`src/rtl/fpu_issue.sv`:
```
// fpu_issue: single-slot issue stage between the integer pipe and the FPU.
// Holds one decoded FP instruction, presents it to the FPU, and tracks
// FP->integer results (fcmp, fcvt.w.s, fmv.x.w) through an INT_LAT-deep
// shift register so the integer regfile write lands exactly INT_LAT cycles
// after issue. The tracker also drives the integer-side hazard (int_busy).
//
// Optional feature macro: FPU_ISSUE_WB_BYPASS_EN
//   defined   -> the entry at depth INT_LAT does not raise int_busy; the
//                consumer picks its operand off wb_data in that same cycle.
//   undefined -> every tracker entry depth 1..INT_LAT raises int_busy.
//
// Handshake: the slot accepts in_inst when in_valid & in_ready. in_ready is
// high when the slot is empty or is issuing this cycle, and never during
// flush. The FPU takes fpu_inst when fpu_is_legl is high; fpu_hazard holds
// the slot in place.
//
// INT_LAT is intended for the range 2..6.

module fpu_issue #(
  parameter int INT_LAT = 3
) (
  input  logic        clk,
  input  logic        rstn,
  input  logic        in_valid,
  input  logic [31:0] in_inst,
  input  logic [31:0] in_rs1_val,
  output logic        in_ready,
  input  logic        flush,
  output logic [31:0] fpu_inst,
  output logic        fpu_is_legl,
  output logic [31:0] fpu_from_intreg,
  input  logic        fpu_hazard,
  input  logic [31:0] fpu_to_intreg,
  output logic        wb_en,
  output logic [4:0]  wb_rd,
  output logic [31:0] wb_data,
  input  logic [4:0]  int_rs1,
  input  logic [4:0]  int_rs2,
  output logic        int_busy
);

`ifdef FPU_ISSUE_WB_BYPASS_EN
  // The writeback-cycle entry is forwarded, so it need not stall the consumer.
  localparam int BUSY_TOP = INT_LAT - 1;
`else
  localparam int BUSY_TOP = INT_LAT;
`endif

  // OP-FP instructions whose result goes to the integer register file.
  function automatic logic is_int_wr(input logic [31:0] inst);
    logic [4:0] f5;
    f5 = inst[31:27];
    return (inst[6:0] == 7'b1010011) &&
           ((f5 == 5'b10100) || (f5 == 5'b11000) || (f5 == 5'b11100));
  endfunction

  // ---------------------------------------------------------------------
  // Issue slot
  // ---------------------------------------------------------------------
  logic        slot_valid_q, slot_valid_d;
  logic [31:0] slot_inst_q,  slot_inst_d;
  logic [31:0] slot_rs1_q,   slot_rs1_d;
  logic        slot_int_wr;
  logic        accept;

  assign slot_int_wr     = is_int_wr(slot_inst_q);
  assign fpu_is_legl     = slot_valid_q & ~fpu_hazard & ~flush;
  assign in_ready        = ~flush & (~slot_valid_q | fpu_is_legl);
  assign accept          = in_valid & in_ready;
  assign fpu_inst        = slot_valid_q ? slot_inst_q : 32'h0;
  assign fpu_from_intreg = slot_rs1_q;

  // Slot next state: flush empties, accept loads, a bare issue empties.
  always_comb begin
    slot_valid_d = slot_valid_q;
    slot_inst_d  = slot_inst_q;
    slot_rs1_d   = slot_rs1_q;
    if (flush) begin
      slot_valid_d = 1'b0;
    end else if (accept) begin
      slot_valid_d = 1'b1;
      slot_inst_d  = in_inst;
      slot_rs1_d   = in_rs1_val;
    end else if (fpu_is_legl) begin
      slot_valid_d = 1'b0;
    end
  end

  // Slot registers; only the valid bit needs reset.
  always_ff @(posedge clk) begin
    if (!rstn) begin
      slot_valid_q <= 1'b0;
    end else begin
      slot_valid_q <= slot_valid_d;
    end
    slot_inst_q <= slot_inst_d;
    slot_rs1_q  <= slot_rs1_d;
  end

  // ---------------------------------------------------------------------
  // Integer-result tracker: entry k describes the issue k cycles ago.
  // ---------------------------------------------------------------------
  logic [INT_LAT:1] trk_wr_q, trk_wr_d;
  logic [4:0]       trk_rd_q [1:INT_LAT];
  logic [4:0]       trk_rd_d [1:INT_LAT];

  // Shift every cycle; a non-issue cycle inserts an empty entry.
  always_comb begin
    trk_wr_d[1] = fpu_is_legl & slot_int_wr;
    trk_rd_d[1] = slot_inst_q[11:7];
    for (int k = 2; k <= INT_LAT; k++) begin
      trk_wr_d[k] = trk_wr_q[k-1];
      trk_rd_d[k] = trk_rd_q[k-1];
    end
  end

  // Tracker registers; flush never touches in-flight entries.
  always_ff @(posedge clk) begin
    if (!rstn) begin
      trk_wr_q <= '0;
    end else begin
      trk_wr_q <= trk_wr_d;
    end
    for (int k = 1; k <= INT_LAT; k++) begin
      trk_rd_q[k] <= trk_rd_d[k];
    end
  end

  // ---------------------------------------------------------------------
  // Writeback from the oldest entry; rd=0 writes are suppressed.
  // ---------------------------------------------------------------------
  logic wb_hit;
  assign wb_hit = trk_wr_q[INT_LAT] & (trk_rd_q[INT_LAT] != 5'd0);

  // Writeback outputs are forced to zero when no write is due.
  always_comb begin
    wb_en   = 1'b0;
    wb_rd   = 5'd0;
    wb_data = 32'h0;
    if (wb_hit) begin
      wb_en   = 1'b1;
      wb_rd   = trk_rd_q[INT_LAT];
      wb_data = fpu_to_intreg;
    end
  end

  // ---------------------------------------------------------------------
  // Consumer hazard: a nonzero source matching any pending integer rd.
  // ---------------------------------------------------------------------
  function automatic logic src_match(input logic [4:0] rd,
                                     input logic [4:0] rs1,
                                     input logic [4:0] rs2);
    return ((rs1 != 5'd0) && (rs1 == rd)) || ((rs2 != 5'd0) && (rs2 == rd));
  endfunction

  // OR together the slot and every tracked entry up to BUSY_TOP.
  always_comb begin
    int_busy = slot_valid_q & slot_int_wr &
               src_match(slot_inst_q[11:7], int_rs1, int_rs2);
    for (int k = 1; k <= BUSY_TOP; k++) begin
      int_busy = int_busy | (trk_wr_q[k] & src_match(trk_rd_q[k], int_rs1, int_rs2));
    end
  end

endmodule

```
`config.mk`:
```
export PLATFORM = asap7
export DESIGN_NAME = fpu_issue
export DESIGN_NICKNAME = d
export VERILOG_FILES = /design/src/rtl/fpu_issue.sv
export SDC_FILE = /design/constraint.sdc
export NUM_CORES = 1
export LEC_CHECK = 0
export CORE_UTILIZATION = 55
export CORNER = TC
export CTS_BUF_LIST = BUFx4_ASAP7_75t_R
export CTS_CLUSTER_DIAMETER = 30
export CTS_CLUSTER_SIZE = 28
export DETAILED_ROUTE_END_ITERATION = 8
export DONT_BUFFER_PORTS = 1
export PLACE_DENSITY = 0.73
export SLEW_MARGIN = 40
export SYNTH_ARGS = -nofsm -noshare
export SYNTH_HDL_FRONTEND = slang
export SYNTH_SLANG_ARGS = --single-unit
```
`constraint.sdc`:
```
# times in ps, capacitances in fF
create_clock -name clk -period 552 [get_ports clk]
set_clock_uncertainty 15 [all_clocks]
set_input_delay 55.2 -clock clk [delete_from_list [all_inputs] [get_ports clk]]
set_output_delay 55.2 -clock clk [all_outputs]
set_load 10 [all_outputs]
```
# Word-level counts from Yosys, hierarchy flattened
# Memories as Yosys holds them, arrays and structs flattened.
# Cells that the tools add are included.
dict set report totals {
  mem_count 1
  ram_bits 15
  input_bits 111
  reg_bits 68
  output_inout_bits 105
  wordCells 63
}
# name words word_bits read_ports rd_clocked_by_memory_dff write_ports line
set mem_list {}
lappend mem_list {trk_rd_q 3 5 3 0 3 104} ;# logic [4:0] trk_rd_q [1:INT_LAT];
dict set report op_classes {
  n_bitwise 19
  reduce_logical 21
  n_mux 6
  n_eq_ne 12
}
# op count
set op_table {}
lappend op_table {{two-way mux 32 bit} 2}
lappend op_table {{equality test 5 bit} 8}
lappend op_table {{equality test 5 bit (second input constant)} 3}
lappend op_table {{nonzero test 5 bit} 3}
lappend op_table {{bitwise AND 1 bit} 11}
lappend op_table {{logical AND 1 bit} 9}
lappend op_table {{equality test 7 bit (second input constant)} 1}
lappend op_table {{logical OR 1 bit} 6}
lappend op_table {{two-way mux 5 bit} 1}
lappend op_table {{inverter 1 bit} 4}
lappend op_table {{bitwise OR 1 bit} 4}
lappend op_table {{two-way mux 1 bit} 3}
lappend op_table {{AND reduction 2 bit} 1}
lappend op_table {{nonzero test 2 bit} 1}
lappend op_table {{OR reduction 2 bit} 1}

# Longest topological paths before layout
# Gate-level depths: netlist of run 1.
dict set report depth {
  depth_word 9
  ltp_mapped 6
  ltp_nobuf 5
}

# Worst setup path after synthesis of run 1
# Ideal clock, no wire load.
dict set report synth_path {
  path_type {in2out}
  startpoint {in int_rs2[1]}
  endpoint {out int_busy}
  arrival_time_ps 248.1
  path_stages 5
  path_slack_ps 233.7
  cell_sequence {OR5x1 -> AND4x1 -> AND3x1 -> OA211x2 -> OR4x1}
}
dict set report synth_between {
  elab_chain_len 7
  word_cells_on_any_way 20
  classes_between {4 x eq/ne; 7 x bitwise; 9 x reduce/logical}
}
# element line
set synth_lines {}
lappend synth_lines {{from (decl)} 38} ;# input logic [4:0] int_rs2,
lappend synth_lines {{equality test 5 bit / nonzero test 5 bit (equally long branches)} 153} ;# return ((rs1 != 5'd0) && (rs1 == rd)) || ((rs2 != 5'd0) && (rs2 == rd));
lappend synth_lines {{logical AND 1 bit} 153}
lappend synth_lines {{logical OR 1 bit} 153}
lappend synth_lines {{bitwise AND 1 bit, on equally long branches} {158, 161}}
lappend synth_lines {{bitwise OR 1 bit (2 in a row)} 161} ;# int_busy = int_busy | (trk_wr_q[k] & src_match(trk_rd_q[k], int_rs1, int_rs2));
lappend synth_lines {{bitwise OR 1 bit (*)} 161}
lappend synth_lines {{to (decl)} 39} ;# output logic int_busy
# Mark *: on every way between the ends. The rest lies on a longest branch, timed or not.

==> metrics.txt, run 1 <==
power per unit of standard cell area 6866 nW/µm²; count of input and output buffers 0; final-stage net count 676; first-pass iteration count of the detailed router 4; number of nets in the synthesized netlist approximately 550; tightest hold margin 8.738 ps; Hold Path End slot_inst_q[28]; vias in the first global route roughly 4.0k; overall die width 12.09 µm; total of flip-flops plus latches after synthesis between 80 and 90; fraction of the mapped netlist area in adder cells 0%; Filler cells approximately 480; total core area 100.3 µm²; status completed; final routed wire length divided by cell count around 2.0 µm; DPL Wire Length between 900 and 1000 µm; required time at the worst-slack endpoint between 400 and 500 ps; Post-Route WL ~1300 µm; Setup TNS Final 0 ps; layout overhead on the synthesized area 22.20%; main combinational cell family by area after synthesis simple AND/OR/NAND/NOR gates; static leakage between 50 and 60 nW; ant diodes 0; residual DRC count 0; share of the cycle needed by the critical path after routing between 70 and 80%; cell depth of the worst flop-to-flop path 4; critical path class flop to primary output; worst relative slew slack ~57%; number of buffers on the longest clock path 2; crit path max fanout 16; destination of the worst register-to-register timing path trk_wr_q[1]; share of layout cells above drive strength 1 about two fifths; number of maximum-capacitance violations 0; WP data arrival approximately 340 ps; Final Setup Violations 0; final weighted congestion in routability-driven placement between 0.5 and 0.6; Critical Path Max Stage Delay roughly 70 ps; number of hold violations in the final report 0; worst slew pin tran ~140 ps; sequential element share of the synthesized area about 43%; clock latency on the worst-skew pair roughly 63 ps; RSZ-0062 raised after global routing false; Slew Viols, Final 0; R2R Setup Slk between 200 and 300 ps; vertical die dimension about 12 µm; dominant cell type by count on the critical path BUFx6f_ASAP7_75t_R; number of DRC violations after detailed-routing iteration 0 73; I/O pin count around 220; crit-path leading delay family simple AND/OR/NAND/NOR gates; maximum number of pins on one net before global-route repair 44; R2R Path Start slot_valid_q; setup slack after placement 207.0 ps; Synth Instances 440; H-tree depth 3; number of unique standard cell types used by synthesis 17; number of rows created at floorplan 37; core utilization of the finished layout roughly 68%; total grt overflow 0; shortest period the worst path allows a little over 400 ps; first-pass GRT wire length about 2000 µm; TritonCTS clock tree done; number of nets with antenna violations after routing 0; netlist area before placement about 56 µm²; CP bufs+invs 3; crit path launch type flop; syn avg cell area ~0.13 µm²; area share of and/or/nand/nor cells after synthesis roughly a quarter; Starting Density 55.84%; element type at the critical path end primary output; Peak VDD IR 2708 µV; Clk pin slew, worst setup/hold paths 25 ps; Worst Hold Path Cells 3; Synth Warn # 2; Avg Vias per Cell 6.481; maximum achievable frequency about 2400 MHz; Worst path slowest cell DFFHQNx1_ASAP7_75t_R; compound-cell area share of the yosys netlist between 10% and 20%; Global Route Usage Sum around a tenth; startpoint of the most critical hold path in_valid; Via Count ~4.2k; clock buffers created by TritonCTS 9; Hold/Removal Path Class primary input to flop; die area approximately 150 µm²; clock tree root driver cell BUFx4_ASAP7_75t_R; cells along the critical path AND5x1 > NOR2x1 > BUFx6f > BUFx4f > BUFx6f > AND2x2; synthesized-area fraction occupied by xor and xnor cells a little under an eighth; Num Clock Sinks 83; final setup margin roughly 140 ps
==> cell families (layout without fill, tap and decap cells) <==
logic type                Yosys count  count (layout)
AOI/OAI and AO/OA                  72              72
and+or+nand+nor                   163             163
buffers and inverters              82             212
xor gates and xnor gates           40              40
DFF                                83              83
==> registers in the layout, indices dropped and copies added (netlist names) <==
name	count
fpu_from_intreg	32
slot_inst_q	32
slot_valid_q	1
trk_rd_q	15
trk_wr_q	3
==> worst max-delay path by stage <==
| stage | from | endpoint | slack, ps | cells after the start |
|---|---|---|---|---|
| final | trk_rd_q[0][15] | wb_data[0] | 138 | 6 |
| after detailed placement | trk_rd_q[0][16] | wb_data[28] | 207 | 6 |
| after CTS | trk_rd_q[0][15] | wb_data[28] | 136 | 6 |
| after global routing | trk_rd_q[0][16] | wb_data[3] | 123 | 6 |
| after floorplan | int_rs2[1] | int_busy | 234 | 5 |
| after global placement | trk_rd_q[0][17] | wb_data[17] | 191 | 3 |
==> cell usage in the layout, fill, tap and decap left out, drive strengths merged <==
| master | count |
|---|---|
| OA21 | 5 |
| OA211 | 1 |
| XOR2 | 40 |
| AND5 | 2 |
| AND4 | 9 |
| AND2 | 35 |
| OR5 | 2 |
| DFFHQN | 83 |
| INV | 60 |
| BUF | 152 |
| AOI211 | 1 |
| AO21 | 65 |
| AND3 | 50 |
| NOR2 | 63 |
| OR4 | 1 |
| NAND2 | 1 |
==> worst min-delay path, delay by kind of cell <==
| family | cells | cell delay [ps] |
|---|---|---|
| AO/OA/AOI/OAI | 1 | 17 |
| buffers and inverters | 1 | 17 |
| AND/OR/NAND/NOR | 1 | 12 |
==> per-stage QoR <==
| step | area [µm²] | instances | power, W |
|---|---|---|---|
| after floorplan | 56.03 | 440 | 0.0003514 |
| after global placement | 56.51 | 491 | 0.0003548 |
| after detailed placement | 57.39 | 496 | 0.0003573 |
| after CTS | 66.35 | 615 | 0.0004666 |
| after global routing | 68.47 | 644 | 0.0004823 |
| final | 68.47 | 644 | 0.0004701 |
==> cells in the mapped netlist, drive strengths merged <==
master	count	area, µm²
AND2	35	3.062
AND3	50	4.374
AND4	9	0.9185
AND5	2	0.2333
AO21	65	5.686
AOI211	1	0.1750
BUF	26	1.954
DFFHQN	83	24.20
INV	56	2.449
NAND2	1	0.08748
NOR2	63	5.511
OA21	5	0.5103
OA211	1	0.1166
OR4	1	0.1021
OR5	2	0.2333
XOR2	40	6.415
==> where the power goes <==
group	internal (W)	leakage (nW)	switching [W]	total [W]
Sequential	0.000211	19.1	0.0000192	0.000230
Clock	0.0000407	1.64	0.0000576	0.0000983
Combinational	0.0000600	37.9	0.0000817	0.000142
==> metal layers <==
layer	GRT usage, %	share of wire (%)	routed length [µm]
M7	0	0	0
M6	0	0	0
M5	3.997	6.1	79
M4	6.998	15	193
M3	20.48	47	606
M2	19.15	32	421
==> repair_timing <==
action	in CTS	in global routing
setup buffers	0	0
hold endpoints to repair	68	15
resized for setup	0	0
hold buffers	103	29
==> cell type report <==
cell class / instances / area (µm²) / area share, %
clock buffer: 12 / 1.225 / 1.789
clock inverter: 4 / 0.2333 / 0.3407
multi-input combinational: 275 / 27.43 / 40.06
sequential: 83 / 24.22 / 35.37
timing repair buffer: 140 / 10.76 / 15.72
inverter: 56 / 2.449 / 3.578
tap: 74 / 2.158 / 3.152
(Power assumes the default switching activity.)
==> run 2, diff against run 1 <==
Clock period 552 ps to 390 ps, I/O delays scaled along.
==> metrics.txt, run 2 (synthesis results as in run 1) <==
TritonCTS clock tree done; die area about 150 µm²; worst setup path start slot_inst_q[10]; residual DRC count 0; clock buffers created by TritonCTS 9; combinational fraction of design power roughly a third; number of DRC violations after detailed-routing iteration 0 85; static leakage 62.19 nW; detailed-routed wire length on M3 between 600 and 700 µm; shortest period the worst path allows 371.9 ps; first-pass iteration count of the detailed router 4; worst relative slew slack between 50% and 60%; count of input and output buffers 0; number of standard cells in the layout, taps in and fillers out just over 700; share of the cycle needed by the critical path after routing 95.36%; element type at the critical path end primary output; required time at the worst-slack endpoint 336 ps; Global Route Usage Sum between 10% and 20%; maximum achievable frequency roughly 2700 MHz; Clk pin slew, worst setup/hold paths roughly 25 ps; Slew Viols, Final 0; reported net switching power 0.0002355 W; commonest non-fill, non-tap cell in the layout BUFx2_ASAP7_75t_R; RSZ-0062 raised after global routing false; vertical die dimension ~12 µm; clock tree root driver cell BUFx4_ASAP7_75t_R; clock share of power 20.0%; WP data arrival 318 ps; Filler cells roughly 460; share of layout cells above drive strength 1 between 40 and 50%; crit path max fanout 4; final weighted congestion in routability-driven placement approximately 0.56; number of buffers on the longest clock path 2; Final Setup Violations 0; destination of the worst register-to-register timing path fpu_from_intreg[8]; worst slew pin tran around 130 ps; cell depth of the worst flop-to-flop path 6; final routed wire length divided by cell count 1.963 µm; final-stage net count 741; Avg Vias per Cell between 6 and 7; layout overhead on the synthesized area 30.05%; ant diodes 0; number of nets with antenna violations after routing 0; Post-Route WL around 1400 µm; sequential power share 47.6%; Setup TNS Final 0 ps; number of rows created at floorplan 37; total grt overflow 0; Num Clock Sinks 83; Hold/Removal Path Class primary input to flop; Placed Cells incl. Taps around 490; vias in the first global route between 4k and 5k; power per unit of standard cell area roughly 9400 nW/µm²; R2R Setup Slk 77 ps; total setup buffers inserted after CTS 0; number of hold violations in the final report 0; Starting Density between 50% and 60%; R2R Path Start slot_valid_q; maximum number of pins on one net before global-route repair 45; commonest cells after routing, fill and taps aside BUFx2_ASAP7_75t_R, DFFHQNx1_ASAP7_75t_R, AO21x1_ASAP7_75t_R, NOR2x1_ASAP7_75t_R, INVx1_ASAP7_75t_R; overall die width between 10 and 15 µm; number of maximum-capacitance violations 0; critical path class flop to primary output; first-pass GRT wire length approximately 1900 µm; design internal power roughly 0.00045 W; status completed; core utilization of the finished layout 72.62%; Via Count about 4.5k; M4 Routed Length 190 µm; DPL Wire Length between 900 and 1000 µm; clock latency on the worst-skew pair ~63 ps; total core area about 100 µm²; crit path launch type flop; H-tree depth 3; Sw Share roughly 34%; M2 wire length 445 µm; Peak VDD IR 3663 µV; I/O pin count 216; worst setup path endpoint int_busy
run 2: cell count changes in the layout (fill, tap and decap cells not counted), sizes merged:
cell and change:
BUF +63, INV +2
run 2: critical path, cell delays in order (launching register included):
cell                  delay [ps]
DFFHQNx1_ASAP7_75t_R          72
XOR2x2_ASAP7_75t_R            42
AND4x1_ASAP7_75t_R            30
AND3x1_ASAP7_75t_R            27
OA211x2_ASAP7_75t_R           28
OR4x1_ASAP7_75t_R             55
run 2: what timing repair did:
item,CTS,global route
gates resized for setup,0,1
hold buffers,105,95
endpoints found under the setup margin,0,30
hold endpoints to repair,68,48
run 2: routing by layer:
metal	vias to the layer above	GRT usage [%]	part of all wire, %
M1	1777	-	-
M2	2240	18.73	32
M3	382	20.19	47
M4	124	6.647	14
M5	0	5.115	7.2
M6	0	0	0
M7	-	0	0
run 2: power by group through the flow:
stage                     sequential [W]  combinational, W  clock [W]
after floorplan                 0.000332          0.000165          0
after global placement          0.000335          0.000168          0
after detailed placement        0.000336          0.000169          0
after CTS                       0.000326          0.000198   0.000139
after global routing            0.000329          0.000230   0.000147
final                           0.000327          0.000222   0.000137
run 2: worst min-delay path by stage:
stage | start | to | slack, ps | depth (start not counted)
global route | in_valid | fpu_from_intreg[19] | 5 | 4
global placement | rstn | slot_valid_q | 24 | 1
CTS | in_rs1_val[7] | fpu_from_intreg[7] | -28 | 2
floorplan | rstn | trk_wr_q[1] | 26 | 1
detailed placement | rstn | slot_valid_q | 24 | 1
finish | in_valid | fpu_from_intreg[19] | 8 | 4
run 2: area by class of cell:
type | instances | area [µm²] | share of cell area (%)
Clock buffer | 10 | 1.021 | 1.401
Multi-Input combinational cell | 275 | 27.48 | 37.72
Tap cell | 74 | 2.158 | 2.961
Timing Repair Buffer | 205 | 15.13 | 20.77
Inverter | 56 | 2.449 | 3.361
Sequential cell | 83 | 24.22 | 33.23
Clock inverter | 6 | 0.4082 | 0.5602
run 2: stage by stage:
step                hold WS, ps  area [µm²]  worst slack (ps)  power [W]
finish                    7.917       72.87             18.08  0.0006863
floorplan                 25.85       56.03             104.1  0.0004974
CTS                      -27.85       65.89             9.621  0.0006629
global route              4.838       72.87             10.25  0.0007055
detailed placement        23.59       56.80             82.34  0.0005049
global placement          23.57       56.80             86.42  0.0005027
